### config.mk
export PLATFORM = ihp-sg13g2
export DESIGN_NAME = bus_if
export DESIGN_NICKNAME = d
export VERILOG_FILES = /design/src/rtl/bus_if.sv
export SDC_FILE = /design/constraint.sdc
export NUM_CORES = 1
export LEC_CHECK = 0
export ABC_AREA = 1
export CAP_MARGIN = 20
export CORE_MARGIN = 25
export CORE_UTILIZATION = 60
export DETAILED_ROUTE_END_ITERATION = 12
export DONT_BUFFER_PORTS = 1
export PLACE_DENSITY_LB_ADDON = 0.1
export SKIP_LAST_GASP = 1
export SLEW_MARGIN = 10
export SYNTH_ARGS = -nofsm -noshare
export SYNTH_HDL_FRONTEND = slang
export SYNTH_SLANG_ARGS = --single-unit
export TNS_END_PERCENT = 20
### constraint.sdc
create_clock -name clk -period 2.29 [get_ports clk]
set_input_delay 0.1145 -clock clk [delete_from_list [all_inputs] [get_ports clk]]
set_output_delay 0.1145 -clock clk [all_outputs]
set_load 0.02 [all_outputs]
### src/rtl/bus_if.sv
// bus_if: per-stage memory access front end. SPM addresses are served combinationally,
// everything else runs a request/grant/ready transaction on the shared system bus.
module bus_if #(
    parameter logic [2:0] SPM_IDX = 3'h1
) (
    input  logic        clk,
    input  logic        reset,
    input  logic        stall,
    input  logic        flush,
    output logic        busy,
    input  logic [29:0] addr,
    input  logic        as_,
    input  logic        rw,
    input  logic [31:0] wr_data,
    output logic [31:0] rd_data,
    input  logic [31:0] spm_rd_data,
    output logic [29:0] spm_addr,
    output logic        spm_as_,
    output logic        spm_rw,
    output logic [31:0] spm_wr_data,
    input  logic [31:0] bus_rd_data,
    input  logic        bus_rdy_,
    input  logic        bus_grnt_,
    output logic        bus_req_,
    output logic [29:0] bus_addr,
    output logic        bus_as_,
    output logic        bus_rw,
    output logic [31:0] bus_wr_data
);

    localparam logic READ = 1'b1;

    typedef enum logic [1:0] {
        IDLE,
        REQ,
        ACCESS,
        STALL
    } state_t;

    state_t      r_state;
    logic        r_bus_req_;
    logic [29:0] r_bus_addr;
    logic        r_bus_as_;
    logic        r_bus_rw;
    logic [31:0] r_bus_wr_data;
    logic [31:0] r_rd_buf;

    logic        w_is_spm;
    logic        w_valid;

    assign w_is_spm = (addr[29:27] == SPM_IDX);
    assign w_valid  = !as_ && !flush;

    assign spm_addr    = addr;
    assign spm_rw      = rw;
    assign spm_wr_data = wr_data;
    assign spm_as_     = !((r_state == IDLE) && w_valid && w_is_spm);

    assign bus_req_    = r_bus_req_;
    assign bus_addr    = r_bus_addr;
    assign bus_as_     = r_bus_as_;
    assign bus_rw      = r_bus_rw;
    assign bus_wr_data = r_bus_wr_data;

    always_comb begin
        // NOTE: defaults first so no path through the case leaves busy/rd_data unassigned (no latch).
        busy    = 1'b0;
        rd_data = '0;
        case (r_state)
            IDLE: begin
                if (w_valid && w_is_spm) begin
                    rd_data = spm_rd_data;
                end else if (w_valid) begin
                    busy = 1'b1;
                end
            end
            REQ: busy = 1'b1;
            ACCESS: begin
                if (!bus_rdy_) begin
                    rd_data = (r_bus_rw == READ) ? bus_rd_data : '0;
                end else begin
                    busy = 1'b1;
                end
            end
            STALL: rd_data = r_rd_buf;
            default: ;
        endcase
    end

    // NOTE: non-blocking assignments keep every register sampling pre-edge values.
    always_ff @(posedge clk or posedge reset) begin
        if (reset) begin
            r_state       <= IDLE;
            r_bus_req_    <= 1'b1;
            r_bus_addr    <= '0;
            r_bus_as_     <= 1'b1;
            r_bus_rw      <= READ;
            r_bus_wr_data <= '0;
            r_rd_buf      <= '0;
        end else begin
            case (r_state)
                IDLE: begin
                    if (w_valid && !w_is_spm) begin
                        r_bus_req_    <= 1'b0;
                        r_bus_addr    <= addr;
                        r_bus_rw      <= rw;
                        r_bus_wr_data <= wr_data;
                        r_state       <= REQ;
                    end
                end
                REQ: begin
                    if (!bus_grnt_) begin
                        r_bus_as_ <= 1'b0;
                        r_state   <= ACCESS;
                    end
                end
                ACCESS: begin
                    // Strobe is a single-cycle pulse regardless of slave ready timing.
                    r_bus_as_ <= 1'b1;
                    if (!bus_rdy_) begin
                        r_bus_req_ <= 1'b1;
                        if (r_bus_rw == READ) begin
                            r_rd_buf <= bus_rd_data;
                        end
                        r_state <= stall ? STALL : IDLE;
                    end
                end
                STALL: begin
                    if (!stall) begin
                        r_state <= IDLE;
                    end
                end
                default: r_state <= IDLE;
            endcase
        end
    end

endmodule

==> summary.txt, run 1 <==
STA
  – FMAX: 584 MHz
  – Setup ws final: 0.577 ns
  – Final setup vio count: 0
  – Max-fanout violation count: 1
  – Final min period: 1.71 ns
  – Setup TNS: 0 ns
  – Final hold vios: 0
  – Final Cycle Share: 74.8%
  – Slew Viols, Final: 0
  – Slew headroom: 85.7%
  – Clk_skew: 0.00476 ns
  – RSZ-0062 raised after global routing: false
  – Actual slew at the worst max-slew pin: 0.358 ns

Hold path
  – Hold Path Class: in2async

Global route
  – GRT Resource Usage Total: under 10%
  – Vias in the first global route: 4,214
  – Largest net degree at the start of global routing: 17
  – First-pass GRT wire length: 31,700 um
  – Initial antenna violation count: 0
  – Total congestion overflow: 0

Finish
  – Nets: 827
  – Most common cell after layout, fill and taps aside: nand2_1
  – Syn-to-layout area delta: 14.6%
  – # fillers: ~650
  – ANT cells: 0
  – Commonest non-fill, non-tap cells in the layout: 132 x nand2_1, 115 x inv_1, 100 x dlygate4sd3_1
  – Share of cells above drive strength 1: 8.81%

Synth
  – Total of warnings raised by yosys: 1
  – Yosys cell types: 18
  – Area share of the largest cell type after synthesis: about 52%
  – Top post-synthesis cells by area: dfrbpq_1 52%, nand2_1 10%, o21ai_1 9.6%
  – Netlist Area Pre-Place: 9280 sq um
  – Part of the Yosys area used for sequential elements: 52.3%
  – Avg Inst Size Synth: about 15 sq um
  – Largest area contributor in the netlist: dfrbpq_1
  – Syn Inst Count: 609
  – #FFs+latches synth: about 100
  – Syn_nets: 743

Outcome
  – Failing checks: max-fanout violations
  – Status: finished, violations left

Critical path
  – Worst Setup Start Kind: flop
  – Critical-path maximum fanout: 8
  – CP endpoint kind: output port
  – Req. time, crit path: 2.18 ns
  – CP Data Arrival Time: 1.60 ns
  – Worst setup path class: reg2out

Placement
  – Placement Setup Slack: ~0.88 ns
  – PortBufs: 0
  – Detailed-placement wirelength estimate: roughly 16,000 um
  – RePlAce Congestion: 0.614

Floorplanning
  – Rows: 32
  – Initial core utilization: 62.0%
  – Die height: 174 um
  – Num tapcells: 0
  – Die area: 30,400 sq um
  – Core region area: 15,000 sq um
  – I/O Pins: 296
  – Die Wd: 174 um

Clocking
  – CTS tree: built
  – Worst-path clk slew: 0.04 ns
  – Clock root buffer: buf_4
  – H-tree depth: 4
  – TritonCTS buffer count: 17
  – Clk Latency, worst-skew pair: 0.33 ns
  – CTS Sinks: 99
  – Clock Path Buffers: 2
  – CTS resizes: 0

Routing
  – Avg WL per Cell: 30.7 um
  – Via density: between 5 and 6
  – Final ANT Viol Nets: 0
  – Routed WL: 21,600 um
  – Total vias in the final route: 4,091
  – Initial DRC count: between 200 and 300
  – DRC: 0
  – Pre-antenna DRT Iters: 4

Power and ir drop
  – Cell Pwr Density: 602 nW/um^2
  – Leakage: ~360 nW
  – Peak VDD IR: 10.3 mV

Job
  – Max-cap violations: 0
cells by family after synthesis:
group	synth area share (%)
buffers and inverters	18.3
AND/OR/NAND/NOR	19.7
flip-flops	52.3
AO/OA/AOI/OAI	9.68
cell usage after synthesis:
master    instances
buf_1            66
nand3_1          37
dfrbpq_1         99
nor2_2            4
nand2b_1          1
nand2_1         132
a21oi_1           1
nor2_1            1
o21ai_1          98
nand3b_1          1
nand2_2          39
buf_8            20
nand2b_2          1
nor2b_1           1
buf_4             1
nor3_2            1
buf_16            4
inv_1           102
cell type report:
type / instances / area [sq um] / share of cell area, %
multi-input combinational: 317 / 2730 / 25.7
timing repair buffer: 156 / 2040 / 19.2
clock inverter: 13 / 70.8 / 0.665
inverter: 102 / 555 / 5.22
sequential: 99 / 4850 / 45.6
clock buffer: 17 / 392 / 3.68
timing repair:
item	in CTS	in global routing
hold buffers	100	0
setup buffers	0	0
hold endpoints to repair	98	0
critical path, stage by stage (launching register included):
cell	delay, ns
dfrbpq_1	0.23
nand2b_2	0.17
nor3_2	0.21
buf_1	0.21
buf_1	0.23
nand2_2	0.09
nand3_1	0.12
sequential cells by signal, summed over array words and instances, names as in the netlist:
signal / flops
bus_rw: 1
r_rd_buf: 32
bus_addr: 30
bus_as_: 1
r_state: 2
bus_req_: 1
bus_wr_data: 32
routing by layer:
layer / track usage (%) / routed length [um] / vias to the layer above
Metal4: 0.203 / 475 / 0
Metal3: 15.0 / 9800 / 97
Metal2: 23.3 / 11300 / 1926
Metal5: 0 / 0 / -
Metal1: - / - / 2068
where the power goes:
part | switching (mW) | internal [mW]
clock | 0.415 | 0.544
combinational | 0.706 | 0.468
sequential | 0.725 | 3.54
total | 1.85 | 4.55
metrics by stage:
stage	instances	util, %	hold WS [ns]	area [sq um]	power (mW)
5_1_grt	704	71.0	0.0784	10600	6.72
2_1_floorplan	609	-	0.196	9280	5.12
3_3_place_gp	574	57.0	0.202	8540	5.30
3_5_place_dp	574	57.0	0.202	8540	5.34
6_report	704	71.0	0.0676	10600	6.40
4_1_cts	704	71.0	0.0539	10600	6.43
worst paths after layout:
check / start / end / slack, ns / cells after the start
min: reset / bus_rw$_DFFE_PP1P_ / 0.07 / 1
max reg2reg: r_state[0]$_DFFE_PP0P_ / r_rd_buf[31]$_DFFE_PP0P_ / 0.61 / 6
max: r_state[0]$_DFFE_PP0P_ / rd_data[30] / 0.58 / 6
max in group asynchronous: reset / r_rd_buf[16]$_DFFE_PP0P_ / 1.56 / 4
min in group clk: flush / r_state[1]$_DFFE_PP0P_ / 0.07 / 5
min reg2reg: bus_req_$_DFFE_PP1P_ / bus_req_$_DFFE_PP1P_ / 0.29 / 2
No activity file was read; power rests on OpenSTA's default activity.
==> run 2: changes to the inputs <==
- clock period: 2.29 -> 1.8 ns (I/O delays scaled with it)
==> summary.txt, run 2 (synthesis results as in run 1) <==
Outcome
  – Status: finished, violations left
  – Failing checks: max-fanout violations

Routing
  – Pre-antenna DRT Iters: 4
  – Routed WL: ~22,000 um
  – Wire length on Metal2: 11,600 um
  – Via density: 5.80
  – WL Metal4: around 400 um
  – Total vias in the final route: 4,135
  – Initial DRC count: 175
  – DRC: 0
  – Avg WL per Cell: 30.3 um
  – Final ANT Viol Nets: 0
  – Metal3 WL: 9650 um

Finish
  – Register Area: between 4000 and 5000 sq um
  – Most common cell after layout, fill and taps aside: nand2_1
  – # fillers: ~660
  – Syn-to-layout area delta: 15.9%
  – Multi-input gate area: around 2700 sq um
  – Nets: 836
  – Commonest non-fill, non-tap cells in the layout: 132 x nand2_1, 114 x inv_1, 103 x dlygate4sd3_1
  – Share of cells above drive strength 1: 9.68%
  – Layout Utilization: 71.8%
  – ANT cells: 0

Critical path
  – Worst Setup Start Kind: flop
  – Worst r2r src: r_state[0]$_DFFE_PP0P_
  – Crit-path max cell delay: 0.41 ns
  – CP Data Arrival Time: 1.91 ns
  – Worst setup path class: reg2reg
  – CP endpoint kind: flop
  – Critical path cell sequence: nand2b_2, nor3_2, nand2_1, dlygate4sd3_1, o21ai_1, dlygate4sd3_1
  – CP max-delay cell: dlygate4sd3_1
  – Worst r2r path cells: 6
  – Critical-path maximum fanout: 7
  – Worst R2R End: r_rd_buf[1]$_DFFE_PP0P_
  – Crit path max-delay family: buffers and inverters
  – Crit-path most repeated cell: dlygate4sd3_1
  – Req. time, crit path: ~2.0 ns
  – Critical path buffer and inverter count: 2
  – Worst reg-to-reg setup slack: 0.10 ns

STA
  – Max-fanout violation count: 1
  – Final hold vios: 0
  – Slew headroom: slightly below 90%
  – FMAX: 589 MHz
  – Final Cycle Share: about 94%
  – Setup TNS: 0 ns
  – Slew Viols, Final: 0
  – Final setup vio count: 0
  – Setup ws final: 0.102 ns
  – RSZ-0062 raised after global routing: false
  – Actual slew at the worst max-slew pin: between 0.2 and 0.3 ns
  – Final min period: 1.70 ns
  – Clk_skew: 0.00509 ns

Power and ir drop
  – Leakage: 352 nW
  – Peak VDD IR: 20.5 mV
  – Cell Pwr Density: ~760 nW/um^2

Clocking
  – Clock root buffer: buf_4
  – CTS Sinks: 99
  – Post-CTS Setup Bufs: 0
  – H-tree depth: 4
  – Worst-path clk slew: 0.04 ns
  – Clk Latency, worst-skew pair: 0.33 ns
  – CTS tree: built
  – TritonCTS buffer count: 17
  – Clock Path Buffers: 2
  – Post-CTS Hold Buffers: a little over 100
  – CTS resizes: 0

Global route
  – Largest net degree at the start of global routing: 17
  – Initial antenna violation count: 0
  – First-pass GRT wire length: 32,100 um
  – Vias in the first global route: 4,244
  – GRT Resource Usage Total: 9.44%
  – Total congestion overflow: 0

Placement
  – Placement Setup Slack: about 0.52 ns
  – PortBufs: 0
  – Detailed-placement wirelength estimate: 16,400 um
  – RePlAce Congestion: between 0.6 and 0.7

Floorplanning
  – Die area: 30,400 sq um
  – Die height: 174 um
  – Die Wd: between 150 and 200 um
  – Core region area: 15,000 sq um
  – Initial core utilization: 62.0%
  – Rows: 32
  – I/O Pins: 296
  – Num tapcells: 0

Hold path
  – Hold Path Class: in2reg
  – Worst hold path endpoint: r_state[0]$_DFFE_PP0P_
  – Hold Crit Start: flush
  – Hold depth: 5

Job
  – Max-cap violations: 0
-- run 2: cell types whose count changed in the layout (fill, tap and decap cells not counted) --
cell and change:
buf_2 +5, buf_8 +1, dlygate4sd3_1 +3, inv_1 -1, inv_2 +1
-- run 2: report_power, final --
group          switching [mW]  total [mW]  internal (mW)
clock                   0.542        1.23          0.692
sequential              0.924        5.43           4.50
combinational           0.905        1.53          0.627
total                    2.37        8.19           5.82
-- run 2: worst reg2reg max path: cells and delay by family, from the launching register on --
kind | cells | stage delay (ns)
AO/OA/AOI/OAI | 1 | 0.04
flip-flops | 1 | 0.23
buffers and inverters | 2 | 0.79
AND/OR/NAND/NOR | 3 | 0.52
-- run 2: how the worst max path moves through the flow --
stage                           startpoint                       to  slack (ns)  cells after the start
floorplan                            reset  bus_addr[0]$_DFFE_PP0P_        0.64                      1
CTS                 r_state[0]$_DFFE_PP0P_  r_rd_buf[1]$_DFFE_PP0P_        0.14                      6
finish              r_state[0]$_DFFE_PP0P_  r_rd_buf[1]$_DFFE_PP0P_        0.10                      6
global route        r_state[0]$_DFFE_PP0P_  r_rd_buf[1]$_DFFE_PP0P_       0.005                      6
global placement    r_state[0]$_DFFE_PP0P_              rd_data[30]        0.60                      6
detailed placement  r_state[0]$_DFFE_PP0P_              rd_data[12]        0.52                      6
-- run 2: cell type report --
| cell class | count | area share, % |
|---|---|---|
| Inverter | 102 | 5.18 |
| Timing Repair Buffer | 165 | 20.1 |
| Clock inverter | 13 | 0.658 |
| Sequential cell | 99 | 45.1 |
| Clock buffer | 17 | 3.64 |
| Multi-Input combinational cell | 317 | 25.4 |
-- run 2: per-stage QoR --
stage / cells / total power [mW] / hold slack [ns] / instance area, sq um
after floorplan: 609 / 6.50 / 0.171 / 9280
after global routing: 713 / 8.61 / 0.0585 / 10800
final: 713 / 8.19 / 0.0460 / 10800
after global placement: 580 / 6.75 / 0.176 / 8610
after detailed placement: 580 / 6.81 / 0.174 / 8610
after CTS: 713 / 8.22 / 0.0351 / 10800
-- run 2: per-layer routing --
metal	part of all wire (%)	global-route usage (%)	vias to the layer above
Metal3	45	15.0	87
Metal2	54	23.6	1962
Metal1	-	-	2086
Metal4	1.8	0.116	0
Metal5	0	0	-
